[config.mk]
export PLATFORM = ihp-sg13g2
export DESIGN_NAME = apb_wait_slave_mem
export DESIGN_NICKNAME = d
export VERILOG_FILES = /design/src/rtl/apb_wait_slave_mem.sv
export SDC_FILE = /design/constraint.sdc
export NUM_CORES = 1
export LEC_CHECK = 0
export CAP_MARGIN = 10
export CORE_MARGIN = 22
export CORE_UTILIZATION = 30
export CTS_CLUSTER_SIZE = 7
export DETAILED_ROUTE_END_ITERATION = 8
export DONT_BUFFER_PORTS = 1
export SLEW_MARGIN = 20
export SYNTH_ARGS = -nofsm -noshare
export SYNTH_HDL_FRONTEND = slang
export SYNTH_SLANG_ARGS = --single-unit
[constraint.sdc]
create_clock -name pclk -period 1.6 [get_ports pclk]
set_input_delay 0.16 -clock pclk [delete_from_list [all_inputs] [get_ports pclk]]
set_output_delay 0.16 -clock pclk [all_outputs]
set_load 0.02 [all_outputs]
[src/rtl/apb_wait_slave_mem.sv]
// APB completer with a DEPTH x DATA_WIDTH register memory, programmable wait states and external stall.
// Optional build macro APB_SLVERR_EN: paddr >= DEPTH answers with pslverr instead of wrapping.
`timescale 1ns/1ps

module apb_wait_slave_mem #(
  parameter int DATA_WIDTH = 8,
  parameter int ADDR_WIDTH = 8,
  parameter int DEPTH      = 64,
  parameter int WAIT_W     = 4
) (
  input  logic                  pclk,
  input  logic                  prst,
  input  logic                  psel,
  input  logic                  penable,
  input  logic                  pwrite,
  input  logic [ADDR_WIDTH-1:0] paddr,
  input  logic [DATA_WIDTH-1:0] pwdata,
  input  logic [WAIT_W-1:0]     wait_cfg,
  input  logic                  ext_wait,
  output logic [DATA_WIDTH-1:0] prdata,
  output logic                  pready,
  output logic                  pslverr,
  output logic                  busy
);

  localparam int AW = $clog2(DEPTH);

  typedef enum logic [1:0] {S_IDLE, S_ACCESS, S_DONE} state_e;

  state_e                state_q, state_d;
  logic [WAIT_W-1:0]     cnt_q, cnt_d;
  logic [AW-1:0]         addr_q, addr_d;
  logic [DATA_WIDTH-1:0] wdata_q, wdata_d;
  logic                  write_q, write_d;
  logic [DATA_WIDTH-1:0] prdata_q, prdata_d;
  logic                  pready_q, pready_d;
  logic                  busy_q, busy_d;
  logic                  mem_we;
  logic [DATA_WIDTH-1:0] mem_q [DEPTH];
  logic                  setup;

  assign setup = psel && !penable;

`ifdef APB_SLVERR_EN
  localparam logic [ADDR_WIDTH:0] DEPTH_L = (ADDR_WIDTH+1)'(DEPTH);
  logic oor_q, oor_d;
  logic pslverr_q, pslverr_d;
`else
  logic unused_paddr;
  assign unused_paddr = ^paddr;
`endif

  // NOTE: sequential state is written only with non-blocking assignments so every flop samples pre-edge values.
  always_ff @(posedge pclk) begin
    if (!prst) begin
      state_q  <= S_IDLE;
      cnt_q    <= '0;
      addr_q   <= '0;
      wdata_q  <= '0;
      write_q  <= 1'b0;
      prdata_q <= '0;
      pready_q <= 1'b0;
      busy_q   <= 1'b0;
    end else begin
      state_q  <= state_d;
      cnt_q    <= cnt_d;
      addr_q   <= addr_d;
      wdata_q  <= wdata_d;
      write_q  <= write_d;
      prdata_q <= prdata_d;
      pready_q <= pready_d;
      busy_q   <= busy_d;
    end
  end

  // NOTE: every combinational output gets a default first so no path can infer a latch.
  always_comb begin
    state_d = state_q;
    cnt_d   = cnt_q;
    addr_d  = addr_q;
    wdata_d = wdata_q;
    write_d = write_q;
    unique case (state_q)
      S_IDLE: begin
        if (setup) begin
          addr_d  = paddr[AW-1:0];
          wdata_d = pwdata;
          write_d = pwrite;
          cnt_d   = wait_cfg;
          state_d = (wait_cfg == '0 && !ext_wait) ? S_DONE : S_ACCESS;
        end
      end
      S_ACCESS: begin
        if (!psel) begin
          state_d = S_IDLE;
        end else if (!ext_wait) begin
          if (cnt_q != '0) cnt_d = cnt_q - WAIT_W'(1);
          if (cnt_q <= WAIT_W'(1)) state_d = S_DONE;
        end
      end
      S_DONE:  state_d = S_IDLE;
      default: state_d = S_IDLE;
    endcase
  end

  // Memory access happens on the edge that raises pready, so read data and pready appear together.
  always_comb begin
    pready_d = (state_d == S_DONE);
    busy_d   = (state_d != S_IDLE);
    prdata_d = prdata_q;
    mem_we   = 1'b0;
`ifdef APB_SLVERR_EN
    pslverr_d = 1'b0;
    if (pready_d) begin
      pslverr_d = oor_d;
      if (write_d) mem_we   = !oor_d;
      else         prdata_d = oor_d ? '0 : mem_q[addr_d];
    end
`else
    if (pready_d) begin
      if (write_d) mem_we   = 1'b1;
      else         prdata_d = mem_q[addr_d];
    end
`endif
  end

`ifdef APB_SLVERR_EN
  always_comb begin
    oor_d = oor_q;
    if (state_q == S_IDLE && setup) oor_d = ({1'b0, paddr} >= DEPTH_L);
  end

  always_ff @(posedge pclk) begin
    if (!prst) begin
      oor_q     <= 1'b0;
      pslverr_q <= 1'b0;
    end else begin
      oor_q     <= oor_d;
      pslverr_q <= pslverr_d;
    end
  end

  assign pslverr = pslverr_q;
`else
  assign pslverr = 1'b0;
`endif

  // NOTE: the array is reset because contents must read as zero after reset; this keeps it in flops, not RAM macros.
  always_ff @(posedge pclk) begin
    if (!prst) begin
      for (int i = 0; i < DEPTH; i++) mem_q[i] <= '0;
    end else if (mem_we) begin
      mem_q[addr_d] <= wdata_d;
    end
  end

  assign prdata = prdata_q;
  assign pready = pready_q;
  assign busy   = busy_q;

endmodule

==> tab_implementation.tex, run 1 <==
\begin{tabular}{lr}
\hline
Metric & Value \\
\hline
\multicolumn{2}{l}{\textbf{Yosys}} \\
\quad Warning count from the yosys run & 1 \\
\quad Post-synth top area share & 0.544 \\
\quad Netlist area before placement & 48800 sq um \\
\quad Cell types with the largest area share after synthesis & dfrbpq\_1 (54\%), o21ai\_1 (10\%), nand3\_1 (9.9\%) \\
\quad Yosys cell types & 34 \\
\quad \#FFs+latches synth & 542 \\
\quad Proportion of synthesized chip area in sequential cells & 0.544 \\
\quad Library cell occupying the most area in the post-synthesis netlist & dfrbpq\_1 \\
\quad Mean post-synth cell area & 18.9 sq um \\
\quad Number of cells produced by synthesis & 2581 \\
\multicolumn{2}{l}{\textbf{Placement}} \\
\quad Final weighted congestion in routability-driven placement & 0.479 \\
\quad Estimated wirelength of the detail-placed design & 80.7 mm \\
\quad IO buf count & 0 \\
\multicolumn{2}{l}{\textbf{Setup path}} \\
\quad Crit path max-delay cell type & and4\_1 \\
\quad Worst Path Required & 1820 ps \\
\quad Startpoint Class & register \\
\quad Type of the setup path with the least slack & register to register \\
\quad Arrival time of data at the critical path endpoint & 2150 ps \\
\quad Largest stage delay on the critical path & 240 ps \\
\quad Buffering stage count on the worst path with inverters included & 4 \\
\quad CP cell instances & or2\_1, nor2\_2, buf\_8, o21ai\_1, buf\_8, buf\_4, buf\_8, a22oi\_1, nand4\_1, a22oi\_1, and4\_1, a21oi\_2 \\
\quad Cell repeated most along the worst path & buf\_8 \\
\quad Maximum fanout encountered on the critical timing path & 8 \\
\quad CP delay by family, top & simple AND/OR/NAND/NOR gates \\
\quad Element type at the critical path end & register \\
\multicolumn{2}{l}{\textbf{Clock network}} \\
\quad Number of buffers added by the clock tree synthesis step & 95 \\
\quad Clock Root Buffer & buf\_16 \\
\quad Max clock buf depth & 3 \\
\quad Number of sinks driven by the clock tree & 542 \\
\quad TritonCTS clock tree & built \\
\quad Maximum level of the CTS H-tree & 4 \\
\quad Post-CTS clock slew at the launch and capture registers of the worst setup and hold paths & 30 ps \\
\quad Clock latency on the worst-skew pair & 350 ps \\
\multicolumn{2}{l}{\textbf{Layout}} \\
\quad Number of antenna diodes & 0 \\
\quad Net count reported at finish & 3510 \\
\quad Utilization after layout & 0.383 \\
\quad Share of layout cells above drive strength 1 & 0.189 \\
\quad \# fillers & 9729 \\
\quad Area delta synth->final & 26.8\% \\
\multicolumn{2}{l}{\textbf{Pwr}} \\
\quad Total power & 33.1 mW \\
\quad Standby leakage power & 6730 nW \\
\quad Worst vdd rail ir drop & 20.1 mV \\
\quad Power density of the placed cells & 535 nW/um\^{}2 \\
\multicolumn{2}{l}{\textbf{Status}} \\
\quad Violated checks & negative hold slack, max-fanout violations, negative setup slack \\
\quad Outcome & finished, violations left \\
\multicolumn{2}{l}{\textbf{Worst hold path}} \\
\quad Classification of the worst-slack hold path & input pin to register \\
\multicolumn{2}{l}{\textbf{Floorplanning}} \\
\quad Width of the die & 447 um \\
\quad Die area & 200000 sq um \\
\quad Core Rows & 106 \\
\quad Starting density of the core & 0.302 \\
\quad Height of the die & 447 um \\
\quad \# Taps & 0 \\
\quad Number of placed I/O pins & 37 \\
\quad Core region area & 162000 sq um \\
\multicolumn{2}{l}{\textbf{Routing}} \\
\quad Total vias in the final route & 22100 \\
\quad Pre-Repair DR Iteration Count & 5 \\
\quad Average vias per placed instance & 6.35 \\
\quad Final routed wirelength across all metal layers & 112 mm \\
\quad 1st-iter DRT viols & 1257 \\
\quad Top layer used by detailed routing & Metal5 \\
\quad Routed wire length per instance & 32.0 um \\
\quad DRC errors left & 0 \\
\quad Total length of routed Metal4 wires & 3.41 mm \\
\quad Detailed-routed wire length on Metal3 & 51.3 mm \\
\quad Metal2 routed wirelength after detailed routing & 56.9 mm \\
\quad Post-DRT Antenna Nets & 0 \\
\multicolumn{2}{l}{\textbf{Timing}} \\
\quad Worst-Margin Slew & 617 ps \\
\quad Final Worst Setup Slack & -336 ps \\
\quad Unrepaired setup endpoints after global routing & true \\
\quad Final setup violation count & 520 \\
\quad Highest Clock Rate & 517 MHz \\
\quad Worst clock skew & 11.4 ps \\
\quad Shortest period the worst path allows & 1940 ps \\
\quad Worst slew margin relative to its limit & 0.754 \\
\quad Final period util & 1.21 \\
\quad Final hold violation count & 9 \\
\quad Worst-case hold slack & -28.7 ps \\
\quad Pins over their fanout limit & 1 \\
\quad Fin. max-slew vios & 0 \\
\multicolumn{2}{l}{\textbf{Global routing}} \\
\quad Antenna violations before repair & 0 \\
\quad Number of global-route vias before repair & 22300 \\
\quad Overall fraction of global-route tracks in use & 0.0708 \\
\quad GR Overflow Total & 0 \\
\quad Wire length of the first global-routing pass & 165 mm \\
\quad Maximum number of pins on one net before global-route repair & 526 \\
\multicolumn{2}{l}{\textbf{Run}} \\
\quad Max-cap check violation count & 0 \\
\hline
\end{tabular}
-- path summary, 6_finish.rpt --
kind	start	to	slack (ps)	cells after the start
max	state_q[0]	prdata[5]	-340	12
min	prst	mem_q[16][3]	-30	2
max reg2reg	state_q[0]	prdata[5]	-340	12
min reg2reg	mem_q[36][3]	mem_q[36][3]	290	2
-- layout by cell type (no fill, tap or decap), types with 2 or more instances in the layout --
| cell type | instances |
|---|---|
| nand2_2 | 67 |
| mux2_1 | 9 |
| nand2_1 | 37 |
| nand3_1 | 532 |
| buf_2 | 92 |
| nand3b_1 | 5 |
| nor2b_1 | 6 |
| a221oi_1 | 2 |
| and3_1 | 7 |
| dlygate4sd3_1 | 8 |
| buf_16 | 133 |
| buf_1 | 158 |
| a22oi_1 | 258 |
| a21oi_1 | 40 |
| or2_1 | 5 |
| and4_1 | 4 |
| o21ai_1 | 550 |
| and2_2 | 4 |
| nor2_1 | 27 |
| nand2b_1 | 6 |
| tiehi | 542 |
| inv_1 | 5 |
| nor2_2 | 4 |
| nor4_1 | 4 |
| nor2b_2 | 12 |
| mux2_2 | 5 |
| a21oi_2 | 8 |
| a21o_2 | 2 |
| dfrbpq_2 | 3 |
| and2_1 | 23 |
| buf_8 | 259 |
| dfrbpq_1 | 539 |
| buf_4 | 69 |
| nand4_1 | 50 |
| nor3_1 | 5 |
-- flip-flops by register name (all words and copies together) (netlist names) --
signal / flops
addr_q: 6
busy: 1
cnt_q: 4
mem_q: 512
prdata: 8
state_q: 2
wdata_q: 8
write_q: 1
-- synthesized netlist by cell type, drive strengths merged --
cell,n
or4,1
a21o,3
a21oi,48
dfrbpq,542
nand2,104
nor3,5
or2,5
a221oi,2
tiehi,1
and4,5
a22oi,258
nand3b,5
buf,357
nor2b,18
inv,5
o21ai,550
nor2,31
nand2b,6
tielo,1
and2,27
and3,7
mux2,14
nand4,50
nand3,532
nor4,4
-- routing by layer --
layer	vias to the layer above	global-route usage
Metal2	10400	0.168
Metal4	2	0.000602
Metal1	11100	-
Metal3	532	0.119
Metal5	-	0
-- cell families after synthesis --
| kind of cell | count (synthesis) | share of synthesized area |
|---|---|---|
| compound gates | 861 | 0.170 |
| buf+inv | 362 | 0.128 |
| flops | 542 | 0.544 |
| mux | 14 | 0.00524 |
| other cells | 2 | 0.000297 |
| simple gates | 800 | 0.152 |
-- per-stage QoR --
| step | std cells | instance area, sq um | setup TNS [ps] | hold slack (ps) | setup WS, ps |
|---|---|---|---|---|---|
| 6_report | 3485 | 61900 | -72580 | -28.7 | -336 |
| 5_1_grt | 3485 | 61900 | -155980 | 26.9 | -423 |
| 4_1_cts | 3470 | 61200 | -77170 | 5.27 | -276 |
| 3_5_place_dp | 3321 | 54900 | -90580 | 280 | -423 |
| 3_3_place_gp | 3319 | 54800 | -58040 | 276 | -402 |
| 2_1_floorplan | 3122 | 52700 | 0 | 266 | 39.8 |
-- power breakdown --
part           total (mW)  switching [mW]  internal [mW]
clock network        13.2            4.37           8.80
logic                1.51           0.861          0.652
registers            18.4          0.0200           18.4
total                33.1            5.25           27.9
-- cell type report --
| cell class | count | area (sq um) | share of cell area |
|---|---|---|---|
| clock buffer | 97 | 4400 | 0.0711 |
| clock inverter | 1 | 10.9 | 0.000176 |
| inverter | 5 | 27.2 | 0.000440 |
| multi-input combinational | 1675 | 16100 | 0.260 |
| sequential | 542 | 26600 | 0.429 |
| tie | 543 | 3940 | 0.0637 |
| timing repair buffer | 622 | 10900 | 0.175 |
-- timing repair --
item / CTS / global route
resized for setup: 160 / 86
hold endpoints to repair: 8 / 0
pin swaps: 326 / 188
setup buffers: 60 / 22
hold buffers: 8 / 0
setup endpoints to repair: 520 / 522
Note: power is estimated with default switching activity, not from simulation.
==> inputs of run 2 (changes only) <==
Settings changed: SKIP_CTS_REPAIR_TIMING from default to 1.
==> run 2 against run 1 <==
  * The run still ends with negative hold slack, max-fanout violations, negative setup slack unresolved
  * Combinational power up 3%
  * Worst setup slack gained 16 ps
  * Cell count about the same
  * Sequential cell count did not move
  * Power is essentially flat
  * Sequential share of layout area barely moved
  * Die area unchanged
  * Sequential power about the same
  * Clock power is essentially flat
  * Critical path depth increased by 1
  * Final area is essentially flat
==> tab_implementation.tex, run 2 (same netlist as run 1, synthesis figures left out) <==
\begin{tabular}{lr}
\hline
Metric & Value \\
\hline
\multicolumn{2}{l}{\textbf{Setup path}} \\
\quad Largest stage delay on the critical path & 280 ps (+40 ps) \\
\quad Maximum fanout encountered on the critical timing path & 8 (unchanged) \\
\quad Element type at the critical path end & register \\
\quad Type of the setup path with the least slack & register to register \\
\quad CP cell instances & buf\_1, nor2\_2, nand2\_2, mux2\_2, buf\_8, buf\_8, buf\_4, a22oi\_1, nand4\_1, buf\_4, a22oi\_1, and3\_1, a21oi\_2 \\
\quad Worst Path Required & 1820 ps (about the same) \\
\quad Reg2reg path depth & 13 (+1) \\
\quad Arrival time of data at the critical path endpoint & 2140 ps (about the same) \\
\quad Startpoint Class & register \\
\quad Crit path max-delay cell type & nand4\_1 \\
\multicolumn{2}{l}{\textbf{Clock network}} \\
\quad Max clock buf depth & 3 (unchanged) \\
\quad Clock latency on the worst-skew pair & 340 ps (about the same) \\
\quad Number of sinks driven by the clock tree & 542 (unchanged) \\
\quad Number of buffers added by the clock tree synthesis step & 95 (unchanged) \\
\quad TritonCTS clock tree & built \\
\quad Maximum level of the CTS H-tree & 4 (unchanged) \\
\quad Clock Root Buffer & buf\_16 \\
\quad Post-CTS clock slew at the launch and capture registers of the worst setup and hold paths & 20 ps (about the same) \\
\multicolumn{2}{l}{\textbf{Timing}} \\
\quad Worst clock skew & 9.22 ps (-2.14 ps) \\
\quad Final Worst Setup Slack & -320 ps (+16.4 ps) \\
\quad Fin. max-slew vios & 0 (unchanged) \\
\quad Worst slew margin relative to its limit & 0.774 (+0.0199) \\
\quad Unrepaired setup endpoints after global routing & true \\
\quad Worst-case hold slack & -19.5 ps (+9.23 ps) \\
\quad Shortest period the worst path allows & 1920 ps (-16.4 ps) \\
\quad Pins over their fanout limit & 1 (unchanged) \\
\quad Final period util & 1.20 (-0.0102) \\
\quad Highest Clock Rate & 521 MHz (+0.85\%) \\
\quad Final hold violation count & 10 (+1) \\
\quad Final setup violation count & 521 (+0.19\%) \\
\quad Worst-Margin Slew & 567 ps (-50.0 ps) \\
\multicolumn{2}{l}{\textbf{Placement}} \\
\quad Final weighted congestion in routability-driven placement & 0.479 (unchanged) \\
\quad Total instance count after detailed placement & 3321 (unchanged) \\
\quad IO buf count & 0 (unchanged) \\
\quad Estimated wirelength of the detail-placed design & 80.7 mm (unchanged) \\
\multicolumn{2}{l}{\textbf{Floorplanning}} \\
\quad \# Taps & 0 (unchanged) \\
\quad Core region area & 162000 sq um (unchanged) \\
\quad Height of the die & 447 um (unchanged) \\
\quad Width of the die & 447 um (unchanged) \\
\quad Number of placed I/O pins & 37 (unchanged) \\
\quad Core Rows & 106 (unchanged) \\
\quad Die area & 200000 sq um (unchanged) \\
\quad Starting density of the core & 0.302 (unchanged) \\
\multicolumn{2}{l}{\textbf{Routing}} \\
\quad Routed wire length per instance & 31.9 um (-0.38\%) \\
\quad Top layer used by detailed routing & Metal5 \\
\quad Detailed-routed wire length on Metal3 & 51.2 mm (-0.27\%) \\
\quad Total length of routed Metal4 wires & 3.30 mm (-3.3\%) \\
\quad Pre-Repair DR Iteration Count & 5 (unchanged) \\
\quad DRC errors left & 0 (unchanged) \\
\quad Final routed wirelength across all metal layers & 111 mm (-0.41\%) \\
\quad Average vias per placed instance & 6.33 (-0.22\%) \\
\quad 1st-iter DRT viols & 1291 (+2.7\%) \\
\quad Metal2 routed wirelength after detailed routing & 56.6 mm (-0.43\%) \\
\quad Total vias in the final route & 22100 (-0.24\%) \\
\quad Post-DRT Antenna Nets & 0 (unchanged) \\
\multicolumn{2}{l}{\textbf{Status}} \\
\quad Violated checks & negative hold slack, max-fanout violations, negative setup slack \\
\quad Outcome & finished, violations left \\
\multicolumn{2}{l}{\textbf{Global routing}} \\
\quad Number of global-route vias before repair & 21900 (-1.8\%) \\
\quad Overall fraction of global-route tracks in use & 0.0695 (-0.00126) \\
\quad Wire length of the first global-routing pass & 162 mm (-2.0\%) \\
\quad GR Overflow Total & 0 (unchanged) \\
\quad Antenna violations before repair & 0 (unchanged) \\
\quad Maximum number of pins on one net before global-route repair & 526 (unchanged) \\
\multicolumn{2}{l}{\textbf{Layout}} \\
\quad Number of antenna diodes & 0 (unchanged) \\
\quad Most frequent standard cell in the layout excluding fill and tap cells & o21ai\_1 \\
\quad Commonest cells after routing, fill and taps aside & o21ai\_1 (550), tiehi (542), dfrbpq\_1 (540), nand3\_1 (532), a22oi\_1 (258) \\
\quad Largest register FFs & 512 (unchanged) \\
\quad Filler-free cell count of the finished design & 3484 (-0.029\%) \\
\quad Area delta synth->final & 26.8\% (about the same) \\
\quad \# fillers & 9729 (unchanged) \\
\quad Net count reported at finish & 3509 (-0.028\%) \\
\quad Register containing the most flip-flops in the final layout & mem\_q \\
\quad Share of layout cells above drive strength 1 & 0.185 (-0.00454) \\
\multicolumn{2}{l}{\textbf{Pwr}} \\
\quad Standby leakage power & 6740 nW (about the same) \\
\quad Total power & 33.1 mW (about the same) \\
\quad Power density of the placed cells & 535 nW/um\^{}2 (about the same) \\
\quad Worst vdd rail ir drop & 19.8 mV (-1.5\%) \\
\multicolumn{2}{l}{\textbf{Worst hold path}} \\
\quad Worst hold path depth & 2 (unchanged) \\
\quad Classification of the worst-slack hold path & input pin to register \\
\multicolumn{2}{l}{\textbf{Run}} \\
\quad Max-cap check violation count & 0 (unchanged) \\
\hline
\end{tabular}
## run 2: cell types whose count changed in the layout (fill, tap and decap cells not counted), sizes merged
cell / previous run / this run
dlygate4sd3: 8 / 7
## run 2: stage by stage
step	setup WS (ps)	TNS, ps	cell area, sq um	hold slack [ps]	util
3_5_place_dp	-423	-90580	54900	280	0.340
6_report	-320	-110740	61900	-19.5	0.383
2_1_floorplan	39.8	0	52700	266	-
4_1_cts	-458	-94350	59300	-175	0.367
3_3_place_gp	-402	-58040	54800	276	0.340
5_1_grt	-499	-193770	61900	14.7	0.383
## run 2: power breakdown
group	total, mW	switching, mW	internal, mW
clock network	13.2	4.36	8.80
logic	1.55	0.869	0.683
registers	18.4	0.0195	18.4
## run 2: final timing paths
path           startpoint            to  slack [ps]
max reg2reg    state_q[1]     prdata[3]        -320
max            state_q[1]     prdata[3]        -320
min reg2reg  mem_q[16][1]  mem_q[16][1]         280
min                  prst  mem_q[16][7]         -20
## run 2: area by class of cell
| class | count | area, sq um | share of cell area |
|---|---|---|---|
| sequential | 542 | 26600 | 0.429 |
| multi-input combinational | 1675 | 16100 | 0.260 |
| timing repair buffer | 621 | 10900 | 0.176 |
| clock buffer | 97 | 4400 | 0.0711 |
| tie | 543 | 3940 | 0.0636 |
| inverter | 5 | 27.2 | 0.000440 |
| clock inverter | 1 | 10.9 | 0.000176 |
## run 2: layer usage
layer | track usage | vias up
Metal5 | 0 | -
Metal4 | 0.000374 | 2
Metal3 | 0.117 | 538
Metal2 | 0.165 | 10400
Metal1 | - | 11100
## run 2: worst max-delay path: cells and delay by family, from the launching register on
family | cells | cell delay (ps)
simple gates | 4 | 600
buf+inv | 5 | 530
flops | 1 | 190
mux | 1 | 220
compound gates | 3 | 240
==> inputs of run 3 (changes only) <==
Settings changed: CELL_PAD_IN_SITES_DETAIL_PLACEMENT from default to 0, CELL_PAD_IN_SITES_GLOBAL_PLACEMENT from default to 1, GPL_ROUTABILITY_DRIVEN from default to 0, PLACE_DENSITY_LB_ADDON from default to 0.1.
==> run 3 against run 2 <==
  * The flow finishes with violations (max-fanout violations, negative setup slack)
  * Worst setup slack lost 56 ps
  * Highest routed layer unchanged
  * Largest cell class unchanged
  * Die area is the same
  * Global-route usage grew 1.2 points
  * Sequential cell count is the same
==> tab_implementation.tex, run 3 (same netlist as run 1, synthesis figures left out) <==
\begin{tabular}{lr}
\hline
Metric & Value \\
\hline
\multicolumn{2}{l}{\textbf{Timing}} \\
\quad Pins over their fanout limit & 2 (+1) \\
\quad Worst-Margin Slew & 906 ps (+339 ps) \\
\quad Final setup violation count & 520 (-0.19\%) \\
\quad Final Worst Setup Slack & -376 ps (-56.3 ps) \\
\quad Highest Clock Rate & 506 MHz (-2.9\%) \\
\quad Worst clock skew & 12.6 ps (+3.36 ps) \\
\quad Unrepaired setup endpoints after global routing & true \\
\quad Worst slew margin relative to its limit & 0.639 (-0.135) \\
\quad Shortest period the worst path allows & 1980 ps (+56.3 ps) \\
\quad Fin. max-slew vios & 0 (unchanged) \\
\quad Final hold violation count & 0 (-10) \\
\quad Final period util & 1.23 (+0.0352) \\
\multicolumn{2}{l}{\textbf{Status}} \\
\quad Outcome & finished, violations left \\
\quad Violated checks & max-fanout violations, negative setup slack \\
\multicolumn{2}{l}{\textbf{Clock network}} \\
\quad Maximum level of the CTS H-tree & 4 (unchanged) \\
\quad Number of buffers added by the clock tree synthesis step & 95 (unchanged) \\
\quad TritonCTS clock tree & built \\
\quad Post-CTS clock slew at the launch and capture registers of the worst setup and hold paths & 30 ps (about the same) \\
\quad Number of sinks driven by the clock tree & 542 (unchanged) \\
\quad Max clock buf depth & 3 (unchanged) \\
\quad Clock latency on the worst-skew pair & 350 ps (about the same) \\
\quad Clock Root Buffer & buf\_16 \\
\multicolumn{2}{l}{\textbf{Floorplanning}} \\
\quad Core Rows & 106 (unchanged) \\
\quad Height of the die & 447 um (unchanged) \\
\quad Core region area & 162000 sq um (unchanged) \\
\quad Die area & 200000 sq um (unchanged) \\
\quad Starting density of the core & 0.302 (unchanged) \\
\quad \# Taps & 0 (unchanged) \\
\quad Width of the die & 447 um (unchanged) \\
\quad Number of placed I/O pins & 37 (unchanged) \\
\multicolumn{2}{l}{\textbf{Global routing}} \\
\quad Antenna violations before repair & 1 (+1) \\
\quad Overall fraction of global-route tracks in use & 0.0820 (+0.0125) \\
\quad GR Overflow Total & 0 (unchanged) \\
\quad Maximum number of pins on one net before global-route repair & 526 (unchanged) \\
\quad Number of global-route vias before repair & 22700 (+3.9\%) \\
\quad Wire length of the first global-routing pass & 185 mm (+14\%) \\
\multicolumn{2}{l}{\textbf{Pwr}} \\
\quad Worst vdd rail ir drop & 11.4 mV (-43\%) \\
\quad Total power & 33.4 mW (+0.73\%) \\
\quad Power density of the placed cells & 554 nW/um\^{}2 (+3.5\%) \\
\quad Standby leakage power & 6730 nW (about the same) \\
\multicolumn{2}{l}{\textbf{Layout}} \\
\quad Net count reported at finish & 3532 (+0.66\%) \\
\quad Area delta synth->final & 23.5\% \\
\quad Filler-free cell count of the finished design & 3515 (+0.89\%) \\
\quad Commonest cells after routing, fill and taps aside & o21ai\_1 (550), tiehi (542), dfrbpq\_1 (541), nand3\_1 (532), a22oi\_1 (258) \\
\quad \# fillers & 10100 (+4.2\%) \\
\quad Share of layout cells above drive strength 1 & 0.182 (-0.00321) \\
\quad Most frequent standard cell in the layout excluding fill and tap cells & o21ai\_1 \\
\quad Register containing the most flip-flops in the final layout & mem\_q \\
\quad Largest register FFs & 512 (unchanged) \\
\multicolumn{2}{l}{\textbf{Routing}} \\
\quad Routed wire length per instance & 36.5 um (+14\%) \\
\quad DRC errors left & 0 (unchanged) \\
\quad Pre-Repair DR Iteration Count & 5 (unchanged) \\
\quad Total vias in the final route & 21900 (-0.69\%) \\
\quad Final routed wirelength across all metal layers & 128 mm (+15\%) \\
\quad Average vias per placed instance & 6.23 (-1.6\%) \\
\quad 1st-iter DRT viols & 982 (-24\%) \\
\quad Post-DRT Antenna Nets & 0 (unchanged) \\
\multicolumn{2}{l}{\textbf{Setup path}} \\
\quad Register-to-Register Setup Slack & -380 ps (-60 ps) \\
\quad Largest stage delay on the critical path & 210 ps (-70 ps) \\
\quad Maximum fanout encountered on the critical timing path & 8 (unchanged) \\
\quad Type of the setup path with the least slack & register to register \\
\quad Crit path max-delay cell type & nand4\_1 \\
\quad Startpoint Class & register \\
\quad Element type at the critical path end & register \\
\quad Worst Path Required & 1820 ps (about the same) \\
\quad Arrival time of data at the critical path endpoint & 2200 ps (+60 ps) \\
\quad CP cell instances & or2\_1, nor2\_2, o21ai\_1, buf\_8, buf\_16, buf\_16, buf\_1, buf\_1, a22oi\_1, nand4\_1, buf\_4, a22oi\_1, and4\_1, a21oi\_2 \\
\multicolumn{2}{l}{\textbf{Placement}} \\
\quad Worst setup timing slack at the placement stage & -485 ps (-62.4 ps) \\
\quad IO buf count & 0 (unchanged) \\
\quad Estimated wirelength of the detail-placed design & 95.4 mm (+18\%) \\
\quad Total instance count after detailed placement & 3368 (+1.4\%) \\
\multicolumn{2}{l}{\textbf{Worst hold path}} \\
\quad Classification of the worst-slack hold path & input pin to register \\
\multicolumn{2}{l}{\textbf{Run}} \\
\quad Max-cap check violation count & 0 (unchanged) \\
\hline
\end{tabular}
-- run 3: cell types whose count changed in the layout (fill, tap and decap cells not counted), moves of 3 or more --
cell,previous run,this run
buf_4,82,185
buf_16,145,123
antennanp,0,8
nand2_2,65,58
buf_8,229,120
buf_1,165,183
buf_2,90,122
a21oi_1,40,43
nand2_1,39,46
a21oi_2,8,5
-- run 3: where the power goes --
group	total (mW)	switching [mW]	internal, mW
clock network	13.3	4.53	8.80
registers	18.4	0.0197	18.4
logic	1.62	0.999	0.624
total	33.4	5.55	27.8
-- run 3: routing by layer --
metal	vias up	part of all wire	GRT usage	wire length [um]
Metal5	-	0.00065	0.000168	83
Metal1	11200	-	-	-
Metal4	4	0.017	0.00125	2160
Metal2	10400	0.52	0.193	67300
Metal3	300	0.46	0.138	58800
-- run 3: worst paths after layout --
check,startpoint,to,cells past startpoint
worst max-delay path,state_q[1],prdata[5],14
worst min-delay path,wait_cfg[1],cnt_q[1],3
worst max register to register,state_q[1],prdata[5],14
worst min register to register,mem_q[51][0],mem_q[51][0],2
-- run 3: area by class of cell --
| cell class | count | area [sq um] | share of cell area |
|---|---|---|---|
| clock inverters | 1 | 10.9 | 0.000181 |
| multi-input cells | 1675 | 16000 | 0.266 |
| tie cells | 543 | 3940 | 0.0654 |
| diodes | 8 | 43.5 | 0.000722 |
| clock buffers | 97 | 4400 | 0.0730 |
| inverters | 5 | 27.2 | 0.000451 |
| flip-flops and latches | 542 | 26600 | 0.440 |
| repair buffers | 644 | 9260 | 0.154 |
-- run 3: metrics by stage --
step	setup TNS, ps	instance area [sq um]	utilization	hold slack [ps]
2_1_floorplan	0	52700	-	266
4_1_cts	-122230	59500	0.368	-149
6_report	-107190	60300	0.373	89.6
3_5_place_dp	-116210	55100	0.341	281
5_1_grt	-191160	60200	0.373	8.03
3_3_place_gp	-118010	55100	0.341	276
-- run 3: worst max-delay path: cells and delay by family, from the launching register on --
family / cells / cell delay (ps)
and+or+nand+nor: 4 / 690
AOI/OAI and AO/OA: 4 / 390
buffers and inverters: 6 / 580
DFF: 1 / 190
